This design was run with modified .lib files in place of the original ASAP7 PDK's. Gate delays, capacitances and power were changed (see the excerpt below), so these are not the results of the original ASAP7. The PDK's .lef, .gds and wire RC files are unchanged.

`src/rtl/mult_hilo_ctrl_pkg.sv`:
```
`default_nettype none
// ============================================================================
// Package     : mult_pkg
// Description : Opcodes, state encoding and default sizes for mult_hilo_ctrl.
// Revision    : 1.0 - initial release
// ============================================================================
package mult_pkg;

    localparam int DEFAULT_WIDTH  = 32;
    localparam int DEFAULT_CYCLES = 32;

    localparam logic [5:0] MULT_OP = 6'd25;
    localparam logic [5:0] MFHI_OP = 6'd16;
    localparam logic [5:0] MFLO_OP = 6'd18;

    typedef enum logic [1:0] {
        IDLE    = 2'd0,
        LOAD    = 2'd1,
        RUN     = 2'd2,
        CAPTURE = 2'd3
    } state_e;

endpackage
`default_nettype wire

```
`src/rtl/mult_hilo_ctrl_if.sv`:
```
`default_nettype none
// ============================================================================
// Interface   : mult_hilo_ctrl_if
// Description : Request/response bus between decode stage and mult_hilo_ctrl.
// Revision    : 1.0 - initial release
// ============================================================================
interface mult_hilo_ctrl_if
    import mult_pkg::*;
#(
    parameter int WIDTH = DEFAULT_WIDTH
);
    logic             req_valid;
    logic             req_ready;
    logic [5:0]       signal;
    logic [WIDTH-1:0] src_a;
    logic [WIDTH-1:0] src_b;
    logic [WIDTH-1:0] rd_data;
    logic             rd_valid;
    logic             done;
    logic             busy;
    logic [WIDTH-1:0] hi;
    logic [WIDTH-1:0] lo;

    modport master (
        output req_valid, signal, src_a, src_b,
        input  req_ready, rd_data, rd_valid, done, busy, hi, lo
    );

    modport slave (
        input  req_valid, signal, src_a, src_b,
        output req_ready, rd_data, rd_valid, done, busy, hi, lo
    );
endinterface
`default_nettype wire

```
`src/rtl/mult_hilo_ctrl_sign_fix.sv`:
```
`default_nettype none
// ============================================================================
// Module      : mult_sign_fix
// Description : Conditional two's-complement negate (magnitude / sign restore).
// Revision    : 1.0 - initial release
// ============================================================================
module mult_sign_fix #(
    parameter int W = 32
) (
    input  wire [W-1:0] val_i,
    input  wire         neg_i,
    output logic [W-1:0] val_o
);
    always_comb val_o = neg_i ? (~val_i + 1'b1) : val_i;
endmodule
`default_nettype wire

```
`src/rtl/mult_hilo_ctrl.sv`:
```
`default_nettype none
// ============================================================================
// Module      : mult_hilo_ctrl
// Description : Sequencer for a 32-iteration shift-add multiplier with HI/LO.
//               Optional signed mode enabled by defining SIGNED_MULT_EN.
// Revision    : 1.0 - initial release
// ============================================================================
module mult_hilo_ctrl #(
    parameter int         WIDTH   = mult_pkg::DEFAULT_WIDTH,
    parameter int         CYCLES  = mult_pkg::DEFAULT_CYCLES,
    parameter logic [5:0] MULT_OP = mult_pkg::MULT_OP,
    parameter logic [5:0] MFHI_OP = mult_pkg::MFHI_OP,
    parameter logic [5:0] MFLO_OP = mult_pkg::MFLO_OP
) (
    input  wire                  clk,
    input  wire                  reset,
    mult_hilo_ctrl_if.slave      bus,
    output logic                 mul_load,
    output logic [2*WIDTH-1:0]   mul_dataA,
    output logic [WIDTH-1:0]     mul_dataB,
    input  wire  [2*WIDTH-1:0]   mul_result
);
    import mult_pkg::*;

    localparam int               CNT_W    = $clog2(CYCLES) + 1;
    localparam logic [CNT_W-1:0] CNT_LAST = CNT_W'(CYCLES - 1);

    state_e             state_q, state_d;
    logic [CNT_W-1:0]   cnt_q, cnt_d;
    logic [WIDTH-1:0]   op_a_q, op_a_d, op_b_q, op_b_d;
    logic [WIDTH-1:0]   hi_q, hi_d, lo_q, lo_d;
    logic [WIDTH-1:0]   rd_data_q, rd_data_d;
    logic               rd_valid_q, rd_valid_d;
    logic               ready, busy, done, mult_acc;
    logic [WIDTH-1:0]   mag_a, mag_b;
    logic [2*WIDTH-1:0] product;

    assign mult_acc = (state_q == IDLE) && bus.req_valid && (bus.signal == MULT_OP);

`ifdef SIGNED_MULT_EN
    logic sign_q;

    mult_sign_fix #(.W(WIDTH)) u_fix_a (
        .val_i(bus.src_a), .neg_i(bus.src_a[WIDTH-1]), .val_o(mag_a)
    );
    mult_sign_fix #(.W(WIDTH)) u_fix_b (
        .val_i(bus.src_b), .neg_i(bus.src_b[WIDTH-1]), .val_o(mag_b)
    );
    mult_sign_fix #(.W(2*WIDTH)) u_fix_p (
        .val_i(mul_result), .neg_i(sign_q), .val_o(product)
    );

    always_ff @(posedge clk or negedge reset) begin
        if (!reset) begin
            sign_q <= 1'b0;
        end else if (mult_acc) begin
            sign_q <= bus.src_a[WIDTH-1] ^ bus.src_b[WIDTH-1];
        end
    end
`else
    assign mag_a   = bus.src_a;
    assign mag_b   = bus.src_b;
    assign product = mul_result;
`endif

    always_ff @(posedge clk or negedge reset) begin
        if (!reset) begin
            state_q    <= IDLE;
            cnt_q      <= '0;
            op_a_q     <= '0;
            op_b_q     <= '0;
            hi_q       <= '0;
            lo_q       <= '0;
            rd_data_q  <= '0;
            rd_valid_q <= 1'b0;
        end else begin
            state_q    <= state_d;
            cnt_q      <= cnt_d;
            op_a_q     <= op_a_d;
            op_b_q     <= op_b_d;
            hi_q       <= hi_d;
            lo_q       <= lo_d;
            rd_data_q  <= rd_data_d;
            rd_valid_q <= rd_valid_d;
        end
    end

    always_comb begin
        state_d    = state_q;
        cnt_d      = cnt_q;
        op_a_d     = op_a_q;
        op_b_d     = op_b_q;
        hi_d       = hi_q;
        lo_d       = lo_q;
        rd_data_d  = rd_data_q;
        rd_valid_d = 1'b0;
        mul_load   = 1'b0;
        done       = 1'b0;
        busy       = 1'b1;
        ready      = 1'b0;
        case (state_q)
            IDLE: begin
                busy  = 1'b0;
                // Held low while reset is asserted so nothing is accepted then.
                ready = reset;
                if (bus.req_valid) begin
                    if (mult_acc) begin
                        op_a_d  = mag_a;
                        op_b_d  = mag_b;
                        state_d = LOAD;
                    end else if (bus.signal == MFHI_OP) begin
                        rd_data_d  = hi_q;
                        rd_valid_d = 1'b1;
                    end else if (bus.signal == MFLO_OP) begin
                        rd_data_d  = lo_q;
                        rd_valid_d = 1'b1;
                    end
                end
            end
            LOAD: begin
                mul_load = 1'b1;
                cnt_d    = '0;
                state_d  = RUN;
            end
            RUN: begin
                cnt_d = cnt_q + 1'b1;
                if (cnt_q == CNT_LAST) state_d = CAPTURE;
            end
            CAPTURE: begin
                done         = 1'b1;
                {hi_d, lo_d} = product;
                state_d      = IDLE;
            end
            default: state_d = IDLE;
        endcase
    end

    assign mul_dataA    = {{WIDTH{1'b0}}, op_a_q};
    assign mul_dataB    = op_b_q;
    assign bus.req_ready = ready;
    assign bus.busy     = busy;
    assign bus.done     = done;
    assign bus.rd_data  = rd_data_q;
    assign bus.rd_valid = rd_valid_q;
    assign bus.hi       = hi_q;
    assign bus.lo       = lo_q;

endmodule
`default_nettype wire

```
`src/flat_wrapper.sv`:
```
// flat-port wrapper written by rule: the top's interface ports become plain ports
module mult_hilo_ctrl_flat import mult_pkg::*;
#(
    parameter int         WIDTH   = mult_pkg::DEFAULT_WIDTH,
    parameter int         CYCLES  = mult_pkg::DEFAULT_CYCLES,
    parameter logic [5:0] MULT_OP = mult_pkg::MULT_OP,
    parameter logic [5:0] MFHI_OP = mult_pkg::MFHI_OP,
    parameter logic [5:0] MFLO_OP = mult_pkg::MFLO_OP
)
  (clk, reset, mul_load, mul_dataA, mul_dataB, mul_result, bus_req_valid, bus_signal, bus_src_a, bus_src_b, bus_req_ready, bus_rd_data, bus_rd_valid, bus_done, bus_busy, bus_hi, bus_lo);
  mult_hilo_ctrl_if #(.WIDTH(WIDTH)) bus_i ();
  input  wire clk;
  input  wire reset;
  output logic mul_load;
  output logic [2*WIDTH-1:0] mul_dataA;
  output logic [WIDTH-1:0] mul_dataB;
  input  wire  [2*WIDTH-1:0] mul_result;
  input wire logic [$bits(bus_i.req_valid)-1:0] bus_req_valid;
  input wire logic [$bits(bus_i.signal)-1:0] bus_signal;
  input wire logic [$bits(bus_i.src_a)-1:0] bus_src_a;
  input wire logic [$bits(bus_i.src_b)-1:0] bus_src_b;
  output wire logic [$bits(bus_i.req_ready)-1:0] bus_req_ready;
  output wire logic [$bits(bus_i.rd_data)-1:0] bus_rd_data;
  output wire logic [$bits(bus_i.rd_valid)-1:0] bus_rd_valid;
  output wire logic [$bits(bus_i.done)-1:0] bus_done;
  output wire logic [$bits(bus_i.busy)-1:0] bus_busy;
  output wire logic [$bits(bus_i.hi)-1:0] bus_hi;
  output wire logic [$bits(bus_i.lo)-1:0] bus_lo;
  assign bus_i.req_valid = bus_req_valid;
  assign bus_i.signal = bus_signal;
  assign bus_i.src_a = bus_src_a;
  assign bus_i.src_b = bus_src_b;
  assign bus_req_ready = bus_i.req_ready;
  assign bus_rd_data = bus_i.rd_data;
  assign bus_rd_valid = bus_i.rd_valid;
  assign bus_done = bus_i.done;
  assign bus_busy = bus_i.busy;
  assign bus_hi = bus_i.hi;
  assign bus_lo = bus_i.lo;
  mult_hilo_ctrl #(.WIDTH(WIDTH), .CYCLES(CYCLES), .MULT_OP(MULT_OP), .MFHI_OP(MFHI_OP), .MFLO_OP(MFLO_OP)) u_core (.clk(clk), .reset(reset), .bus(bus_i), .mul_load(mul_load), .mul_dataA(mul_dataA), .mul_dataB(mul_dataB), .mul_result(mul_result));
endmodule
```
`config.mk`:
```
export PLATFORM = asap7
export DESIGN_NAME = mult_hilo_ctrl_flat
export DESIGN_NICKNAME = d
export VERILOG_FILES = /design/src/rtl/mult_hilo_ctrl_pkg.sv /design/src/rtl/mult_hilo_ctrl_if.sv /design/src/rtl/mult_hilo_ctrl_sign_fix.sv /design/src/rtl/mult_hilo_ctrl.sv /design/src/flat_wrapper.sv
export SDC_FILE = /design/constraint.sdc
export NUM_CORES = 1
export LEC_CHECK = 0
export ABC_CLOCK_PERIOD_IN_PS = 290
export BC_NLDM_LIB_FILES = /design/modified/asap7sc7p5t_AO_RVT_FF_nldm_211120.lib /design/modified/asap7sc7p5t_INVBUF_RVT_FF_nldm_220122.lib /design/modified/asap7sc7p5t_OA_RVT_FF_nldm_211120.lib /design/modified/asap7sc7p5t_SIMPLE_RVT_FF_nldm_211120.lib /design/modified/asap7sc7p5t_SEQ_RVT_FF_nldm_220123.lib
export BUFFER_PORTS_ARGS = -buffer_cell BUFx3_ASAP7_75t_R
export CAP_MARGIN = 15
export CELL_PAD_IN_SITES_DETAIL_PLACEMENT = 1
export CELL_PAD_IN_SITES_GLOBAL_PLACEMENT = 1
export CORE_ASPECT_RATIO = 1.1
export CORE_UTILIZATION = 29
export CORNER = BC
export DETAILED_ROUTE_END_ITERATION = 10
export HOLD_SLACK_MARGIN = 10.0
export PLACE_DENSITY = 0.67
export SLEW_MARGIN = 10
export SYNTH_ARGS = -nofsm -noshare
export SYNTH_HDL_FRONTEND = slang
export SYNTH_SLANG_ARGS = --single-unit
```
`constraint.sdc`:
```
# times in ps, capacitances in fF
create_clock -name clk -period 290 [get_ports clk]
set_input_delay 43.5 -clock clk [delete_from_list [all_inputs] [get_ports clk]]
set_output_delay 43.5 -clock clk [all_outputs]
set_load 1 [all_outputs]
```
`asap7_excerpts/config.mk`:
```
# From asap7/config.mk (excerpt)
# The design's config.mk overrides what is set with ?=.
export DONT_USE_CELLS          = *x1p*_ASAP7* *xp*_ASAP7*
export DONT_USE_CELLS          += SDF* ICG*
export IO_PLACER_H             ?= M4
export IO_PLACER_V             ?= M5
export PLACE_DENSITY ?= 0.60
export MIN_ROUTING_LAYER       ?= M2
export MIN_CLK_ROUTING_LAYER   ?= M4
export MAX_ROUTING_LAYER       ?= M7
```
`asap7_excerpts/tech.lef`:
```
# From asap7/lef/asap7_tech_1x_201209.lef (excerpt)
LAYER M1
  TYPE ROUTING ;
  DIRECTION VERTICAL ;
  PITCH 0.036 ;
  WIDTH 0.018 ;
END M1
LAYER M2
  TYPE ROUTING ;
  DIRECTION HORIZONTAL ;
  WIDTH 0.018 ;
  PITCH 0.045 0.036 ;
END M2
LAYER M3
  TYPE ROUTING ;
  DIRECTION VERTICAL ;
  PITCH 0.036 ;
  WIDTH 0.018 ;
END M3
LAYER M4
  TYPE ROUTING ;
  DIRECTION HORIZONTAL ;
  PITCH 0.048 ;
  WIDTH 0.024 ;
END M4
LAYER M5
  TYPE ROUTING ;
  DIRECTION VERTICAL ;
  PITCH 0.048 ;
  WIDTH 0.024 ;
END M5
LAYER M6
  TYPE ROUTING ;
  DIRECTION HORIZONTAL ;
  PITCH 0.064 ;
  WIDTH 0.032 ;
END M6
LAYER M7
  TYPE ROUTING ;
  DIRECTION VERTICAL ;
  PITCH 0.064 ;
  WIDTH 0.032 ;
  TYPE ROUTING ;
  DIRECTION VERTICAL ;
END M7
# From asap7/lef/asap7sc7p5t_28_R_1x_220121a.lef (excerpt)
SITE asap7sc7p5t
  CLASS CORE ;
  SIZE 0.054 BY 0.270 ;
END asap7sc7p5t
```
`asap7_excerpts/setRC.tcl`:
```
# From asap7/setRC.tcl (excerpt)
# Resistance in kohm and capacitance in fF, per um of wire. Final timing uses extracted values instead.
set_layer_rc -layer M2 -resistance 4.62311E-02 -capacitance 1.84542E-01
set_layer_rc -layer M3 -resistance 3.63251E-02 -capacitance 1.53955E-01
set_layer_rc -layer M4 -resistance 2.03083E-02 -capacitance 1.89434E-01
set_layer_rc -layer M5 -resistance 1.93005E-02 -capacitance 1.71593E-01
set_layer_rc -layer M6 -resistance 1.18619E-02 -capacitance 1.76146E-01
set_layer_rc -layer M7 -resistance 1.25311E-02 -capacitance 1.47030E-01
set_wire_rc -signal -resistance 3.23151E-02 -capacitance 1.73323E-01
set_wire_rc -clock -resistance 5.13971E-02 -capacitance 1.44549E-01
```
`asap7_excerpts/modified/cells.lib`:
```
/* Modified .lib (not the original ASAP7 values) */
/* An excerpt, not the whole library; the values are the modified ones that the flow read. It holds,
   for a selection of cell families, the type with the most total area after synthesis of the first
   run. Some cells of the worst setup path after layout of the first run are included. Delay tables
   are given for some arcs of that path, cut to the rows and columns near its slews and loads.
   Further tables are examples, with their first few index points only. Units and nominal
   conditions, the same in each file, are given once. Everything else is left out. */
/* /design/modified/asap7sc7p5t_AO_RVT_FF_nldm_211120.lib (modified) */
library (asap7sc7p5t_AO_RVT_FF_nldm_211120) {
  delay_model : table_lookup;
  capacitive_load_unit (1,ff);
  leakage_power_unit : "1pW";
  time_unit : "1ps";
  voltage_unit : "1V";
  nom_voltage : 0.77;
  lu_table_template (delay_template_7x7_x1) {
    variable_1 : input_net_transition;
    variable_2 : total_output_net_capacitance;
  }
  power_lut_template (power_template_7x7_x1) {
    variable_1 : input_transition_time;
    variable_2 : total_output_net_capacitance;
  }
  cell (AO21x1_ASAP7_75t_R) {
    area : 0.08748;
    leakage_power () {
      value : 132.044;
    }
    pin (Y) {
      direction : output;
      function : "(A1 * A2) + (B)";
      timing () {
        related_pin : "A1";
        timing_sense : positive_unate;
        timing_type : combinational;
        cell_rise (delay_template_7x7_x1) {
          index_1 ("5, 10, 20");
          index_2 ("0.72, 1.44, 2.88");
          values ( \
            "13.413, 15.8874, 20.3195", \
            "14.3681, 16.8465, 21.2727", \
            "15.9493, 18.4731, 22.9464" \
          );
        }
      }
      internal_power () {
        related_pin : "B";
        when : "(!A1 * !A2)";
        rise_power (power_template_7x7_x1) {
          index_1 ("5, 10, 20");
          index_2 ("0.72, 1.44, 2.88");
          values ( \
            "0.0896854, 0.0939046, 0.0975636", \
            "0.085379, 0.0888509, 0.0926381", \
            "0.0828576, 0.0860047, 0.0900043" \
          );
        }
      }
    }
    pin (A1) {
      direction : input;
      capacitance : 0.508407;
    }
    pin (A2) {
      direction : input;
      capacitance : 0.520022;
    }
    pin (B) {
      direction : input;
      capacitance : 0.52026;
    }
  }
}
/* /design/modified/asap7sc7p5t_INVBUF_RVT_FF_nldm_220122.lib (modified) */
library (asap7sc7p5t_INVBUF_RVT_FF_nldm_211120) {
  lu_table_template (delay_template_7x7_x1) {
    variable_1 : input_net_transition;
    variable_2 : total_output_net_capacitance;
  }
  power_lut_template (power_template_7x7_x1) {
    variable_1 : input_transition_time;
    variable_2 : total_output_net_capacitance;
  }
  cell (BUFx2_ASAP7_75t_R) {
    area : 0.0729;
    leakage_power () {
      value : 117.421;
    }
    pin (Y) {
      direction : output;
      function : "A";
    }
    pin (A) {
      direction : input;
      capacitance : 0.559731;
    }
  }
  cell (BUFx3_ASAP7_75t_R) {
    area : 0.08748;
    pin (Y) {
      direction : output;
      function : "A";
      timing () {
        related_pin : "A";
        timing_sense : positive_unate;
        timing_type : combinational;
        cell_rise (delay_template_7x7_x1) {
          index_1 ("10, 20, 40");
          index_2 ("1.44, 2.88");
          values ( \
            "19.0353, 21.4275", \
            "22.947, 25.3678", \
            "28.1256, 30.6363" \
          );
        }
      }
    }
    pin (A) {
      direction : input;
      capacitance : 0.672708;
    }
  }
  cell (BUFx6f_ASAP7_75t_R) {
    area : 0.1458;
    pin (Y) {
      direction : output;
      function : "A";
      timing () {
        related_pin : "A";
        timing_sense : positive_unate;
        timing_type : combinational;
        cell_fall (delay_template_7x7_x1) {
          index_1 ("20, 40, 80");
          index_2 ("5.76, 11.52");
          values ( \
            "26.2228, 30.1528", \
            "32.7555, 36.8677", \
            "41.9533, 46.3758" \
          );
        }
      }
    }
    pin (A) {
      direction : input;
      capacitance : 1.29317;
    }
  }
  cell (INVx1_ASAP7_75t_R) {
    area : 0.04374;
    leakage_power () {
      value : 56.0999;
    }
    pin (Y) {
      direction : output;
      function : "!A";
      internal_power () {
        related_pin : "A";
        rise_power (power_template_7x7_x1) {
          index_1 ("5, 10, 20");
          index_2 ("0.72, 1.44, 2.88");
          values ( \
            "0.168603, 0.173646, 0.177783", \
            "0.162336, 0.165371, 0.168442", \
            "0.164525, 0.165711, 0.1667" \
          );
        }
      }
    }
    pin (A) {
      direction : input;
      capacitance : 0.813622;
    }
  }
  cell (INVx2_ASAP7_75t_R) {
    area : 0.05832;
    pin (Y) {
      direction : output;
      function : "!A";
      timing () {
        related_pin : "A";
        timing_sense : negative_unate;
        timing_type : combinational;
        cell_rise (delay_template_7x7_x1) {
          index_1 ("5, 10, 20");
          index_2 ("1.44, 2.88");
          values ( \
            "9.63559, 13.4652", \
            "12.3666, 16.8027", \
            "16.2701, 22.1879" \
          );
        }
      }
    }
    pin (A) {
      direction : input;
      capacitance : 1.57134;
    }
  }
  cell (INVx5_ASAP7_75t_R) {
    area : 0.10206;
    pin (Y) {
      direction : output;
      function : "!A";
      timing () {
        related_pin : "A";
        timing_sense : negative_unate;
        timing_type : combinational;
        cell_rise (delay_template_7x7_x1) {
          index_1 ("10, 20");
          index_2 ("2.88, 5.76, 11.52");
          values ( \
            "11.7218, 15.5889, 21.789", \
            "15.294, 20.4397, 28.3067" \
          );
        }
      }
    }
    pin (A) {
      direction : input;
      capacitance : 3.84182;
    }
  }
}
/* /design/modified/asap7sc7p5t_OA_RVT_FF_nldm_211120.lib (modified) */
library (asap7sc7p5t_OA_RVT_FF_nldm_211120) {
  lu_table_template (delay_template_7x7_x1) {
    variable_1 : input_net_transition;
    variable_2 : total_output_net_capacitance;
  }
  cell (OAI21x1_ASAP7_75t_R) {
    area : 0.11664;
    leakage_power () {
      value : 205.127;
    }
    pin (Y) {
      direction : output;
      function : "(!A1 * !A2) + (!B)";
      timing () {
        related_pin : "A1";
        timing_sense : negative_unate;
        timing_type : combinational;
        cell_rise (delay_template_7x7_x1) {
          index_1 ("5, 10");
          index_2 ("0.72, 1.44, 2.88");
          values ( \
            "8.99644, 11.2572, 15.6315", \
            "10.7728, 12.9982, 17.3858" \
          );
        }
      }
    }
    pin (A1) {
      direction : input;
      capacitance : 1.20203;
    }
    pin (A2) {
      direction : input;
      capacitance : 1.04655;
    }
    pin (B) {
      direction : input;
      capacitance : 1.33752;
    }
  }
}
/* /design/modified/asap7sc7p5t_SIMPLE_RVT_FF_nldm_211120.lib (modified) */
library (asap7sc7p5t_SIMPLE_RVT_FF_nldm_250407) {
  lu_table_template (delay_template_7x7) {
    variable_1 : input_net_transition;
    variable_2 : total_output_net_capacitance;
  }
  cell (AND3x1_ASAP7_75t_R) {
    area : 0.08748;
    cell_leakage_power : 96.0786;
    leakage_power () {
      value : 96.0786;
    }
    pin (Y) {
      direction : output;
      function : "(A * B * C)";
      timing () {
        related_pin : "A";
        timing_sense : positive_unate;
        timing_type : combinational;
        cell_rise (delay_template_7x7) {
          index_1 ("5, 10");
          index_2 ("0.72, 1.44");
          values ( \
            "18.5999, 21.6229", \
            "20.0827, 23.0889" \
          );
        }
      }
    }
    pin (A) {
      direction : input;
      capacitance : 0.705588;
    }
    pin (B) {
      direction : input;
      capacitance : 0.661443;
    }
    pin (C) {
      direction : input;
      capacitance : 0.69705;
    }
  }
  cell (NAND2x1_ASAP7_75t_R) {
    area : 0.08748;
    cell_leakage_power : 127.79;
    leakage_power () {
      value : 127.79;
    }
    pin (Y) {
      direction : output;
      function : "(!A) + (!B)";
    }
    pin (A) {
      direction : input;
      capacitance : 1.34872;
    }
    pin (B) {
      direction : input;
      capacitance : 1.35069;
    }
  }
  cell (NAND2x2_ASAP7_75t_R) {
    area : 0.1458;
    pin (Y) {
      direction : output;
      function : "(!A) + (!B)";
      timing () {
        related_pin : "B";
        timing_sense : negative_unate;
        timing_type : combinational;
        cell_fall (delay_template_7x7) {
          index_1 ("10, 20");
          index_2 ("1.44, 2.88");
          values ( \
            "9.18835, 11.8722", \
            "11.1126, 14.6563" \
          );
        }
      }
    }
    pin (A) {
      direction : input;
      capacitance : 2.62386;
    }
    pin (B) {
      direction : input;
      capacitance : 2.7772;
    }
  }
  cell (NOR2x1_ASAP7_75t_R) {
    area : 0.08748;
    cell_leakage_power : 67.4332;
    leakage_power () {
      value : 67.4332;
    }
    pin (Y) {
      direction : output;
      function : "(!A * !B)";
      timing () {
        related_pin : "A";
        timing_sense : negative_unate;
        timing_type : combinational;
        cell_rise (delay_template_7x7) {
          index_1 ("5, 10");
          index_2 ("0.72, 1.44");
          values ( \
            "10.5026, 13.4267", \
            "12.3891, 15.4065" \
          );
        }
      }
    }
    pin (A) {
      direction : input;
      capacitance : 1.14391;
    }
    pin (B) {
      direction : input;
      capacitance : 1.1594;
    }
  }
  cell (OR2x2_ASAP7_75t_R) {
    area : 0.08748;
    cell_leakage_power : 213.598;
    leakage_power () {
      value : 213.598;
    }
    pin (Y) {
      direction : output;
      function : "(A) + (B)";
      timing () {
        related_pin : "A";
        timing_sense : positive_unate;
        timing_type : combinational;
        cell_rise (delay_template_7x7) {
          index_1 ("5, 10");
          index_2 ("1.44, 2.88, 5.76");
          values ( \
            "22.4254, 26.1232, 32.642", \
            "24.8757, 28.564, 35.0948" \
          );
        }
      }
    }
    pin (A) {
      direction : input;
      capacitance : 0.688943;
    }
    pin (B) {
      direction : input;
      capacitance : 0.68645;
    }
  }
  cell (TIEHIx1_ASAP7_75t_R) {
    area : 0.04374;
    cell_leakage_power : 1.4097;
    leakage_power () {
      value : 1.4097;
    }
    pin (H) {
      direction : output;
      function : "1";
    }
  }
  cell (XNOR2x2_ASAP7_75t_R) {
    area : 0.16038;
    cell_leakage_power : 223.829;
    leakage_power () {
      value : 223.829;
    }
    pin (Y) {
      direction : output;
      function : "(A * B) + (!A * !B)";
      timing () {
        related_pin : "A";
        timing_sense : non_unate;
        timing_type : combinational;
        cell_rise (delay_template_7x7) {
          index_1 ("5, 10");
          index_2 ("1.44, 2.88, 5.76");
          values ( \
            "27.9927, 31.0536, 36.5492", \
            "29.5524, 32.6207, 38.1108" \
          );
        }
      }
    }
    pin (A) {
      direction : input;
      capacitance : 1.03895;
    }
    pin (B) {
      direction : input;
      capacitance : 0.973766;
    }
  }
}
/* /design/modified/asap7sc7p5t_SEQ_RVT_FF_nldm_220123.lib (modified) */
library (asap7sc7p5t_SEQ_RVT_FF_nldm_220123) {
  lu_table_template (delay_template_7x7) {
    variable_1 : input_net_transition;
    variable_2 : total_output_net_capacitance;
  }
  power_lut_template (passive_power_template_7x1) {
    variable_1 : input_transition_time;
  }
  cell (DFFASRHQNx1_ASAP7_75t_R) {
    area : 0.37908;
    leakage_power () {
      value : 274.566;
    }
    pin (QN) {
      direction : output;
      function : "IQN";
      timing () {
        related_pin : "CLK";
        timing_sense : non_unate;
        timing_type : rising_edge;
        cell_fall (delay_template_7x7) {
          index_1 ("5, 10, 20");
          index_2 ("1.44, 2.88");
          values ( \
            "48.9332, 56.5755", \
            "50.7933, 58.4363", \
            "54.1764, 61.8299" \
          );
        }
      }
    }
    pin (CLK) {
      direction : input;
      capacitance : 0.477994;
      internal_power () {
        when : "(!D * !RESETN * !SETN * !QN)";
        rise_power (passive_power_template_7x1) {
          index_1 ("5, 10, 20");
          values ( \
            "0.3345, 0.32966, 0.324972" \
          );
        }
      }
    }
    pin (D) {
      direction : input;
      capacitance : 0.592258;
    }
    pin (RESETN) {
      direction : input;
      capacitance : 0.762764;
    }
    pin (SETN) {
      direction : input;
      capacitance : 1.10624;
    }
    ff (IQN,IQNN) {
      clear : "!SETN";
      clocked_on : "CLK";
      next_state : "!D";
      preset : "!RESETN";
    }
  }
}
```
The following results are with the modified .lib, not the original.
# Use of the excerpt's cells after synthesis of the first run

Cells by type:

| cell type                     | count | area of all instances (um^2) |
|---|---|---|
| DFFASRHQNx1                   | 169   | 64.065 |
| AO21x1                        | 132   | 11.547 |
| INVx1                         | 174   | 7.611 |
| NOR2x1                        | 69    | 6.036 |
| BUFx2                         | 81    | 5.905 |
| OAI21x1                       | 34    | 3.966 |
| AND3x1                        | 4     | 0.350 |
| OR2x2                         | 4     | 0.350 |
| NAND2x1                       | 3     | 0.262 |
| XNOR2x2                       | 1     | 0.160 |
| BUFx6f                        | 1     | 0.146 |
| BUFx3                         | 1     | 0.087 |
| TIEHIx1                       | 1     | 0.044 |
| types not in the excerpt (16) | 115   | 14.172 |
| all cells                     | 789   | 114.701 |

# Slew, load and delay along the final worst setup path of the first run

Loads are pin plus wire capacitance. Wire resistance can move a delay away from a plain table lookup.

Kind: register to output
Clock arrival at the launching flip-flop: 94.9 ps

Arcs:

| cell type   | timing arc | edge in and out | input wire delay (ps) | slew at the input (ps) | fanout | load capacitance (fF) | cell delay (ps) | arrival at the output (ps) |
|---|---|---|---|---|---|---|---|---|
| DFFASRHQNx1 | CLK -> QN  | rise -> fall    | 0.0                   | 18.3                   | 2      | 2.28                  | 57.9            | 152.8 |
| BUFx6f      | A -> Y     | fall -> fall    | 0.4                   | 29.5                   | 4      | 9.03                  | 31.0            | 184.2 |
| INVx5       | A -> Y     | fall -> rise    | 1.2                   | 18.5                   | 2      | 3.63                  | 15.9            | 201.3 |
| NAND2x2     | B -> Y     | rise -> fall    | 0.3                   | 18.9                   | 2      | 2.43                  | 13.2            | 214.9 |
| INVx2       | A -> Y     | fall -> rise    | 0.1                   | 16.7                   | 1      | 0.79                  | 12.6            | 227.5 |
| BUFx3       | A -> Y     | rise -> rise    | 0.0                   | 13.7                   | 1      | 1.49                  | 20.5            | 248.1 |

Arrival time: 248.3 ps
Required time: 246.5 ps
Setup slack: -1.8 ps

The following results are with the modified .lib, not the original.
==> parameters.txt, run 1 <==
Parameter                              Value

Run status
  Outcome ... finished, violations left
  Violations in the final reports ... setup timing

Yosys
  Async set-or-reset flop fraction in the synthesized netlist ... 100%
  Predominant post-synthesis flop cell ... DFFASRHQNx1_ASAP7_75t_R
  Syn_area_per_cell ... 0.145 um^2
  Gate count of the mapped netlist ... 789
  Register area share after synthesis ... 55.9%
  Number of distinct library cell variants in the gate-level netlist after synthesis ... 29
  FF+latch count, synth ... 169
  Yosys warning total ... 1
  Cell area after technology mapping ... 115 um^2

Floorplanning
  Die Outline Area ... 479 um^2
  Total number of placement rows ... 76
  IO Pins ... 334
  Vertical extent of the die ... 22.9 um
  Starting density of the core ... 29.6%
  Die boundary width ... 21.0 um
  Area of the placeable core ... 388 um^2

Pwr
  Part of the total power dissipated in combinational logic ... 28.8%
  Part of the power in registers ... 43.6%
  Total net switching power ... 0.768 mW
  Switching fraction of total power ... 33.7%
  Portion of total power attributed to the clock network ... 27.6%
  Leakage ... 146 nW
  Peak supply drop ... 4.42 mV
  Power density over cell area ... 12100 nW/um^2
  Int Power ... 1.51 mW

Clock network
  Max clock buf depth ... 2
  Clock edge transition at the registers on the reported setup and hold paths ... 19 ps
  Clock tree from TritonCTS ... built
  Deepest level of the CTS H-tree ... 4
  Root buf cell ... BUFx4_ASAP7_75t_R
  Latest clock arrival within the worst-skew pair ... 95 ps
  Number of CTS-inserted buffers ... 17
  Total number of clock tree sinks ... 169

STA
  Number of hold-slack violations in the final timing report ... 0
  Setup repair after global routing missed its margin ... true
  Final-layout worst hold slack ... 11.7 ps
  Setup violation total in the final timing report ... 1
  Final worst-path setup slack ... -1.77 ps
  Headroom to the max-slew limit ... 40.5%
  Worst clock skew on the final layout ... 5.31 ps
  Final number of max-transition violations ... 0
  Worst Max-Slew Pin Slew ... 190 ps
  Achievable clock frequency ... 3430 MHz
  Tcrit/Tclk final ... 101%
  Final critical-path required period ... 292 ps

Worst setup path
  Startpoint Class ... register
  Cells on worst reg2reg path ... 7
  RR Endpoint ... u_core.mul_dataB[22]
  Critical path required time ... 247 ps
  Startpoint of the lowest-slack register-to-register path ... u_core.state_q[1]
  Setup slack of the most critical reg-to-reg path ... 8 ps
  Critical Path End Type ... primary output
  Arrival time of data at the critical path endpoint ... 248 ps
  Worst setup path class ... register to primary output
  Largest fanout on the critical path ... 4

Routing
  Post-route ant nets ... 0
  Total Routed Length ... 4.04 mm
  Detail-routed via count per cell ... 5.94
  Via total after detailed routing ... 11000
  Routed WL per cell ... 2.18 um
  Length of the first detailed-routing pass in iterations ... 4
  Detailed router's first-iteration violation count ... 173
  Remaining DRCs ... 0

Global route
  Layer with the highest usage ... M2
  Wire length of the first global-routing pass ... 5.58 mm
  Via count of the first global-routing pass ... 10200
  Global-route usage over all layers ... 9.16%
  GR M3 Demand/Resource ... 18.1%
  M2 layer usage reported by global route ... 19.3%
  Pin count of the biggest net entering global routing ... 65
  Overflow left after global routing ... 0
  M4 track utilization from global routing ... 4.54%

Place
  Routability congestion estimate from global placement ... 0.540
  Detailed placement HPWL ... 2.36 mm
  Port Buffers ... 301

Final layout
  Final net count ... 1825
  Fin util ... 48.8%
  Fraction of layout instances using a drive strength above 1 ... 47.9%
  Inserted Diodes ... 0
  Most frequent standard cell in the layout excluding fill and tap cells ... BUFx2_ASAP7_75t_R
  Most frequent cells in the layout ... 432 x BUFx2_ASAP7_75t_R, 318 x BUFx3_ASAP7_75t_R, 172 x INVx1_ASAP7_75t_R, 169 x DFFASRHQNx1_ASAP7_75t_R, 169 x TIEHIx1_ASAP7_75t_R
  Area Overhead vs Synth ... 64.9%

Run
  Number of violations of the max-capacitance limit ... 0

Worst hold path
  Worst min path class ... input pin to async pin
-- layer usage --
| layer | vias up | wire, um |
|---|---|---|
| M1 | 4069 | - |
| M2 | 6005 | 1390 |
| M3 | 766 | 2000 |
| M4 | 159 | 487 |
| M5 | 0 | 155 |
| M6 | 0 | 0 |
| M7 | - | 0 |
-- metrics by stage --
step,instance area (um^2),worst slack [ps],power (mW),setup TNS [ps],std cells
final,189,-1.77,2.28,-1.77,1853
after global placement,151,19.9,1.53,0,1376
after floorplan,123,32.3,1.28,0,988
after detailed placement,151,17.8,1.54,0,1376
after CTS,178,-8.20,2.25,-15.2,1706
after global routing,189,-19.9,2.37,-47.2,1853
-- state kept, by name, summed over array words and instances, names as in the netlist --
register             flops
u_core.op_a_q           32
u_core.mul_dataB        32
u_core.bus.lo           32
u_core.cnt_q             6
u_core.state_q           2
u_core.bus.rd_valid      1
u_core.bus.hi           32
u_core.bus.rd_data      32
-- layout make-up --
type | count | area [um^2]
repair buffers | 766 | 62.6
clock inverters | 12 | 0.787
clock buffers | 20 | 3.79
tie cells | 201 | 8.79
flip-flops and latches | 169 | 64.1
well taps | 152 | 4.43
multi-input cells | 358 | 36.9
inverters | 175 | 7.76
fillers | 2740 | 199
-- how the worst max path moves through the flow --
stage                      startpoint                endpoint  slack [ps]  cells past startpoint
floorplan           u_core.state_q[1]       u_core.state_q[0]          32                      5
CTS                 u_core.state_q[0]                mul_load          -8                      5
global placement        bus_signal[3]  u_core.bus.rd_data[19]          20                      6
global route        u_core.state_q[0]                mul_load         -20                      5
finish              u_core.state_q[0]                mul_load          -2                      5
detailed placement      bus_signal[3]  u_core.bus.rd_data[22]          18                      6
-- kinds of logic (layout without fill, tap and decap cells) --
group / Yosys count / count (layout) / synth area share, %
xor+xnor: 2 / 2 / 0.280
buf+inv: 260 / 973 / 12.3
simple gates: 90 / 90 / 7.04
other cells: 2 / 201 / 0.0763
flops: 169 / 169 / 55.9
compound gates: 266 / 266 / 24.5
-- power by group through the flow --
| stage | clock network [mW] | logic, mW | registers, mW |
|---|---|---|---|
| finish | 0.630 | 0.657 | 0.996 |
| global route | 0.668 | 0.697 | 1.00 |
| CTS | 0.650 | 0.610 | 0.993 |
| detailed placement | 0 | 0.530 | 1.01 |
| global placement | 0 | 0.524 | 1.01 |
| floorplan | 0 | 0.292 | 0.993 |
-- cells in the mapped netlist (2+ instances only) --
master / count / area, um^2
INVx1_ASAP7_75t_R: 174 / 7.61
DFFASRHQNx1_ASAP7_75t_R: 169 / 64.1
AO21x1_ASAP7_75t_R: 132 / 11.5
BUFx2_ASAP7_75t_R: 81 / 5.90
NOR2x1_ASAP7_75t_R: 69 / 6.04
AOI21x1_ASAP7_75t_R: 64 / 7.46
OAI21x1_ASAP7_75t_R: 34 / 3.97
AO221x1_ASAP7_75t_R: 32 / 4.67
AND3x1_ASAP7_75t_R: 4 / 0.350
OR2x2_ASAP7_75t_R: 4 / 0.350
AO32x1_ASAP7_75t_R: 3 / 0.350
NAND2x1_ASAP7_75t_R: 3 / 0.262
AND2x2_ASAP7_75t_R: 2 / 0.175
BUFx4f_ASAP7_75t_R: 2 / 0.233
OR3x1_ASAP7_75t_R: 2 / 0.175
-- repair_timing --
item | 4_1_cts | 5_1_grt
endpoints found under the hold margin | 154 | 108
gates cloned | 0 | 1
hold buffers | 286 | 145
setup endpoints to repair | 3 | 42
resized for setup | 13 | 8
pin swaps | 1 | 1
setup buffers | 12 | 1
-- critical path, stage by stage, from the launching register on --
cell and delay [ps]:
DFFASRHQNx1_ASAP7_75t_R 58, BUFx6f_ASAP7_75t_R 31, INVx5_ASAP7_75t_R 16, NAND2x2_ASAP7_75t_R 13
INVx2_ASAP7_75t_R 13, BUFx3_ASAP7_75t_R 21
(Power assumes the default switching activity.)
==> inputs of run 2 (changes only) <==
Settings changed: CORE_MARGIN set to 2, GPL_TIMING_DRIVEN set to 0.
The following results are with the modified .lib, not the original.
==> parameters.txt, run 2 (synthesis results as in run 1) <==
Parameter                              Value

Worst hold path
  Worst min path class ... input pin to async pin

Routing
  Post-route ant nets ... 0
  Detail-routed via count per cell ... 6.02
  Via total after detailed routing ... 11700
  Remaining DRCs ... 0
  Length of the first detailed-routing pass in iterations ... 4
  Routed WL per cell ... 2.47 um
  Total Routed Length ... 4.78 mm
  Detailed router's first-iteration violation count ... 239

Clock network
  Clock edge transition at the registers on the reported setup and hold paths ... 20 ps
  Number of CTS-inserted buffers ... 17
  Clock tree from TritonCTS ... built
  Deepest level of the CTS H-tree ... 4
  Root buf cell ... BUFx4_ASAP7_75t_R
  Max clock buf depth ... 2
  Latest clock arrival within the worst-skew pair ... 96 ps
  Total number of clock tree sinks ... 169

Final layout
  Most frequent cells in the layout ... 515 x BUFx2_ASAP7_75t_R, 322 x BUFx3_ASAP7_75t_R, 172 x INVx1_ASAP7_75t_R, 169 x DFFASRHQNx1_ASAP7_75t_R, 169 x TIEHIx1_ASAP7_75t_R
  Area Overhead vs Synth ... 69.8%
  Most frequent standard cell in the layout excluding fill and tap cells ... BUFx2_ASAP7_75t_R
  Non-Filler Instances ... 1939
  Inserted Diodes ... 0
  Fill cells ... 2870
  Fraction of layout instances using a drive strength above 1 ... 50.4%
  Final net count ... 1911

Floorplanning
  Total number of placement rows ... 76
  Area of the placeable core ... 388 um^2
  Vertical extent of the die ... 24.9 um
  IO Pins ... 334
  Die Outline Area ... 571 um^2
  Die boundary width ... 23.0 um
  Starting density of the core ... 29.6%

STA
  Worst Max-Slew Pin Slew ... 166 ps
  Setup repair after global routing missed its margin ... true
  Sum of negative setup slack ... -24.2 ps
  Setup violation total in the final timing report ... 3
  Achievable clock frequency ... 3350 MHz
  Final number of max-transition violations ... 0
  Final worst-path setup slack ... -8.85 ps
  Worst clock skew on the final layout ... 5.87 ps
  Number of hold-slack violations in the final timing report ... 0
  Final critical-path required period ... 299 ps
  Headroom to the max-slew limit ... 48.2%
  Tcrit/Tclk final ... 103%

Pwr
  Power density over cell area ... 12000 nW/um^2
  Switching fraction of total power ... 34.5%
  Leakage ... 152 nW
  Total net switching power ... 0.809 mW
  Portion of total power attributed to the clock network ... 27.7%
  Part of the power in registers ... 42.2%
  Final Power ... 2.34 mW
  Int Power ... 1.53 mW
  Peak supply drop ... 4.03 mV
  Part of the total power dissipated in combinational logic ... 30.1%

Worst setup path
  Arrival time of data at the critical path endpoint ... 255 ps
  Cell at the slowest stage of the critical path ... DFFASRHQNx1_ASAP7_75t_R
  Critical Path End Type ... primary output
  Stage delay of the slowest cell on the critical path ... 58 ps
  Largest delay share family, worst path ... buffers and inverters
  Critical path startpoint ... u_core.state_q[0]
  Most numerous cell on the critical path ... BUFx6f_ASAP7_75t_R
  Worst setup path class ... register to primary output
  Startpoint Class ... register
  Startpoint of the lowest-slack register-to-register path ... u_core.state_q[1]
  Critical path required time ... 247 ps
  Number of buffers and inverters on the critical path ... 3
  Crit-path cells ... BUFx6f -> NOR2x2 -> BUFx12f -> BUFx6f
  Largest fanout on the critical path ... 4

Run status
  Violations in the final reports ... setup timing
  Outcome ... finished, violations left

Place
  Port Buffers ... 301
  Detailed placement HPWL ... 2.95 mm
  Routability congestion estimate from global placement ... 0.555
  Post-Place Cells ... 1443

Run
  Number of violations of the max-capacitance limit ... 0

Global route
  Pin count of the biggest net entering global routing ... 61
  Wire length of the first global-routing pass ... 6.23 mm
  Via count of the first global-routing pass ... 10500
  Global-route usage over all layers ... 8.78%
  Overflow left after global routing ... 0
-- run 2: cell count changes in the layout (fill, tap and decap cells not counted), sizes merged --
cell	before	now
BUF	786	871
INV	187	188
-- run 2: final cells by class --
type                       instances  area [um^2]  share of cell area [%]
sequential                       169         64.1                    32.9
tap                              152         4.43                    2.28
timing repair buffer             769         61.8                    31.7
clock inverter                    13        0.991                   0.509
buffer                            83         6.77                    3.47
multi-input combinational        358         36.6                    18.8
inverter                         175         7.76                    3.98
tie                              201         8.79                    4.51
clock buffer                      19         3.62                    1.86
-- run 2: worst paths after layout --
| path | cells past startpoint | end | slack (ps) |
|---|---|---|---|
| max in group asynchronous | 4 | u_core.bus.rd_data[5] | 209 |
| setup / recovery | 4 | bus_done | -9 |
| hold / removal | 4 | u_core.mul_dataB[6] | 13 |
| hold reg to reg | 1 | u_core.bus.rd_data[22] | 47 |
| min in group clk | 5 | u_core.bus.lo[8] | 16 |
| setup reg to reg | 7 | u_core.state_q[0] | 5 |
-- run 2: power groups by stage --
stage / clock, mW / sequential [mW] / combinational (mW)
3_3_place_gp: 0 / 1.01 / 0.551
2_1_floorplan: 0 / 0.993 / 0.292
3_5_place_dp: 0 / 1.01 / 0.560
4_1_cts: 0.663 / 0.987 / 0.648
6_report: 0.649 / 0.989 / 0.705
5_1_grt: 0.684 / 0.998 / 0.747
-- run 2: worst min-delay path: stages --
cell and delay, ps:
BUFx6f_ASAP7_75t_R 14, BUFx2_ASAP7_75t_R 19, BUFx2_ASAP7_75t_R 25, BUFx8_ASAP7_75t_R 40
-- run 2: per-stage QoR --
stage | hold WS [ps] | area, um^2 | worst slack, ps | utilization [%]
after floorplan | 23.0 | 123 | 32.3 | -
after global placement | 46.5 | 154 | -114 | 39.8
after detailed placement | 46.7 | 155 | -12.8 | 39.9
after CTS | -56.6 | 183 | -19.0 | 47.2
after global routing | 9.59 | 195 | -22.1 | 50.2
final | 13.4 | 195 | -8.85 | 50.2
-- run 2: timing repair --
action	CTS	global route
endpoints found under the setup margin	50	69
setup buffers	8	5
resized for setup	27	12
endpoints found under the hold margin	200	167
gates cloned	1	1
pin swaps	1	4
hold buffers	298	153
-- run 2: routing by layer --
metal,share of wire (%),wire [um],vias to the layer above,GRT usage [%]
M1,-,-,4241,-
M4,12,593,186,4.86
M6,0,0,0,0
M5,4.5,214,0,2.87
M3,48,2320,847,17.2
M7,0,0,-,0
M2,35,1660,6401,18.1
==> inputs of run 3 (changes only) <==
Settings changed: MAX_ROUTING_LAYER set to M5.
The following results are with the modified .lib, not the original.
==> parameters.txt, run 3 (synthesis results as in run 1) <==
Parameter                              Value

Routing
  Wire length on M4 ... 564 um
  Routed WL per cell ... 2.46 um
  Detailed router's first-iteration violation count ... 268
  Length of the first detailed-routing pass in iterations ... 5
  Remaining DRCs ... 0
  Post-route ant nets ... 0
  Total routed wire length on the M2 layer ... 1.69 mm
  Total Routed Length ... 4.77 mm
  Detail-routed via count per cell ... 5.96
  Via total after detailed routing ... 11500
  Detailed-routed wire length on M3 ... 2.31 mm

STA
  Worst clock skew on the final layout ... 5.32 ps
  Number of hold-slack violations in the final timing report ... 0
  Final number of max-transition violations ... 0
  Setup repair after global routing missed its margin ... true
  Setup violation total in the final timing report ... 3
  Worst Max-Slew Pin Slew ... 186 ps
  Headroom to the max-slew limit ... 41.7%
  Tcrit/Tclk final ... 103%
  Achievable clock frequency ... 3360 MHz
  Final worst-path setup slack ... -7.34 ps
  Final critical-path required period ... 297 ps

Worst setup path
  Capture point of the worst path ... mul_load
  Arrival time of data at the critical path endpoint ... 254 ps
  Cell at the slowest stage of the critical path ... DFFASRHQNx1_ASAP7_75t_R
  RR Endpoint ... u_core.mul_dataB[4]
  Critical path required time ... 247 ps
  Setup slack of the most critical reg-to-reg path ... 7 ps
  Number of buffers and inverters on the critical path ... 4
  Crit-path cells ... BUFx6f -> BUFx12f -> NAND2x2 -> INVx2 -> BUFx3
  Largest fanout on the critical path ... 4
  Critical Path End Type ... primary output
  Stage delay of the slowest cell on the critical path ... 57 ps
  Largest delay share family, worst path ... buffers and inverters
  Critical path startpoint ... u_core.state_q[1]
  Cell depth of the worst setup path ... 5
  Startpoint Class ... register
  Startpoint of the lowest-slack register-to-register path ... u_core.state_q[0]
  Cells on worst reg2reg path ... 7
  Worst setup path class ... register to primary output

Run status
  Outcome ... finished, violations left
  Violations in the final reports ... setup timing

Pwr
  Portion of total power attributed to the clock network ... 27.6%
  Total net switching power ... 0.807 mW
  Part of the power in registers ... 42.2%
  Part of the total power dissipated in combinational logic ... 30.2%
  Peak supply drop ... 4.52 mV
  Switching fraction of total power ... 34.5%
  Int Power ... 1.53 mW
  Power density over cell area ... 12000 nW/um^2
  Leakage ... 152 nW

Final layout
  Final net count ... 1909
  Non-Filler Instances ... 1937
  Most frequent standard cell in the layout excluding fill and tap cells ... BUFx2_ASAP7_75t_R
  Fraction of layout instances using a drive strength above 1 ... 50.4%
  Area Overhead vs Synth ... 69.7%
  Most frequent cells in the layout ... 513 x BUFx2_ASAP7_75t_R, 322 x BUFx3_ASAP7_75t_R, 171 x INVx1_ASAP7_75t_R, 169 x DFFASRHQNx1_ASAP7_75t_R, 169 x TIEHIx1_ASAP7_75t_R
  Summed area of non-filler cells in the final layout ... 195 um^2
  Inserted Diodes ... 0

Worst hold path
  Worst Min Path Start ... mul_result[5]
  Worst min path class ... input pin to register

Clock network
  Latest clock arrival within the worst-skew pair ... 96 ps
  Deepest level of the CTS H-tree ... 4
  Clock edge transition at the registers on the reported setup and hold paths ... 19 ps
  Total number of clock tree sinks ... 169
  Clock tree from TritonCTS ... built
  Root buf cell ... BUFx4_ASAP7_75t_R
  Max clock buf depth ... 2
  Number of CTS-inserted buffers ... 17

Floorplanning
  Die Outline Area ... 571 um^2
  Starting density of the core ... 29.6%
  Die boundary width ... 23.0 um
  IO Pins ... 334
  Area of the placeable core ... 388 um^2
  Total number of placement rows ... 76
  Vertical extent of the die ... 24.9 um

Place
  Routability congestion estimate from global placement ... 0.610
  Placed instance area ... 155 um^2
  Detailed placement HPWL ... 2.95 mm
  Port Buffers ... 301
  Post-Place Cells ... 1443

Global route
  Via count of the first global-routing pass ... 10600
  Pin count of the biggest net entering global routing ... 61
  Global-route usage over all layers ... 11.5%
  Overflow left after global routing ... 0
  Wire length of the first global-routing pass ... 6.22 mm

Run
  Number of violations of the max-capacitance limit ... 0
-- run 3: cell types whose count changed in the layout (fill, tap and decap cells not counted) --
cell,change
INVx1_ASAP7_75t_R,-1
BUFx2_ASAP7_75t_R,-2
INVx2_ASAP7_75t_R,+1
BUFx4f_ASAP7_75t_R,-1
BUFx6f_ASAP7_75t_R,+1
-- run 3: how the worst min path moves through the flow --
stage | to | slack [ps] | cells past startpoint
floorplan | u_core.bus.hi[0] | 23 | 0
global placement | u_core.bus.rd_data[1] | 46 | 1
detailed placement | u_core.bus.rd_data[22] | 47 | 1
CTS | u_core.mul_dataB[6] | -57 | 1
global route | u_core.mul_dataB[21] | 9 | 5
finish | u_core.bus.lo[5] | 15 | 5
-- run 3: final cells by class --
type	count	area (um^2)
Sequential cell	169	64.1
Timing Repair Buffer	767	61.6
Tap cell	152	4.43
Clock buffer	19	3.62
Fill cell	2872	193
Buffer	83	6.77
Inverter	175	7.77
Multi-Input combinational cell	358	36.6
Tie cell	201	8.79
Clock inverter	13	0.991
-- run 3: routing by layer --
metal	global-route usage, %	part of all wire [%]	up-vias
M3	17.1	48	811
M4	4.57	12	174
M5	3.11	4.5	0
M2	18.4	35	6316
M7	-	0	-
M1	-	-	4237
M6	-	0	0
-- run 3: power groups by stage --
stage	Sequential, mW	Combinational [mW]	Clock [mW]
6_report	0.990	0.706	0.646
5_1_grt	0.998	0.748	0.685
4_1_cts	0.987	0.651	0.663
3_5_place_dp	1.01	0.560	0
3_3_place_gp	1.01	0.551	0
2_1_floorplan	0.993	0.292	0
-- run 3: metrics by stage --
step	util [%]	setup TNS, ps	power (mW)	setup slack, ps	hold WS (ps)
detailed placement	39.9	-24.1	1.57	-13.0	46.7
finish	50.2	-21.0	2.34	-7.34	14.8
global route	50.2	-61.9	2.43	-21.7	9.31
global placement	39.8	-114	1.56	-114	46.5
floorplan	-	0	1.28	32.3	23.0
CTS	47.2	-39.9	2.30	-19.2	-56.6
-- run 3: tightest hold or removal path: cells and delay by family --
kind                   cells  cell delay (ps)
AOI/OAI and AO/OA          1               15
buffers and inverters      4               69
-- run 3: repair_timing --
| item | 4_1_cts | 5_1_grt |
|---|---|---|
| pin swaps | 1 | 4 |
| gates cloned | 1 | 1 |
| setup buffers | 10 | 3 |
| gates resized for setup | 28 | 13 |
| endpoints found under the setup margin | 52 | 70 |
| hold buffers | 298 | 151 |
| endpoints found under the hold margin | 200 | 162 |
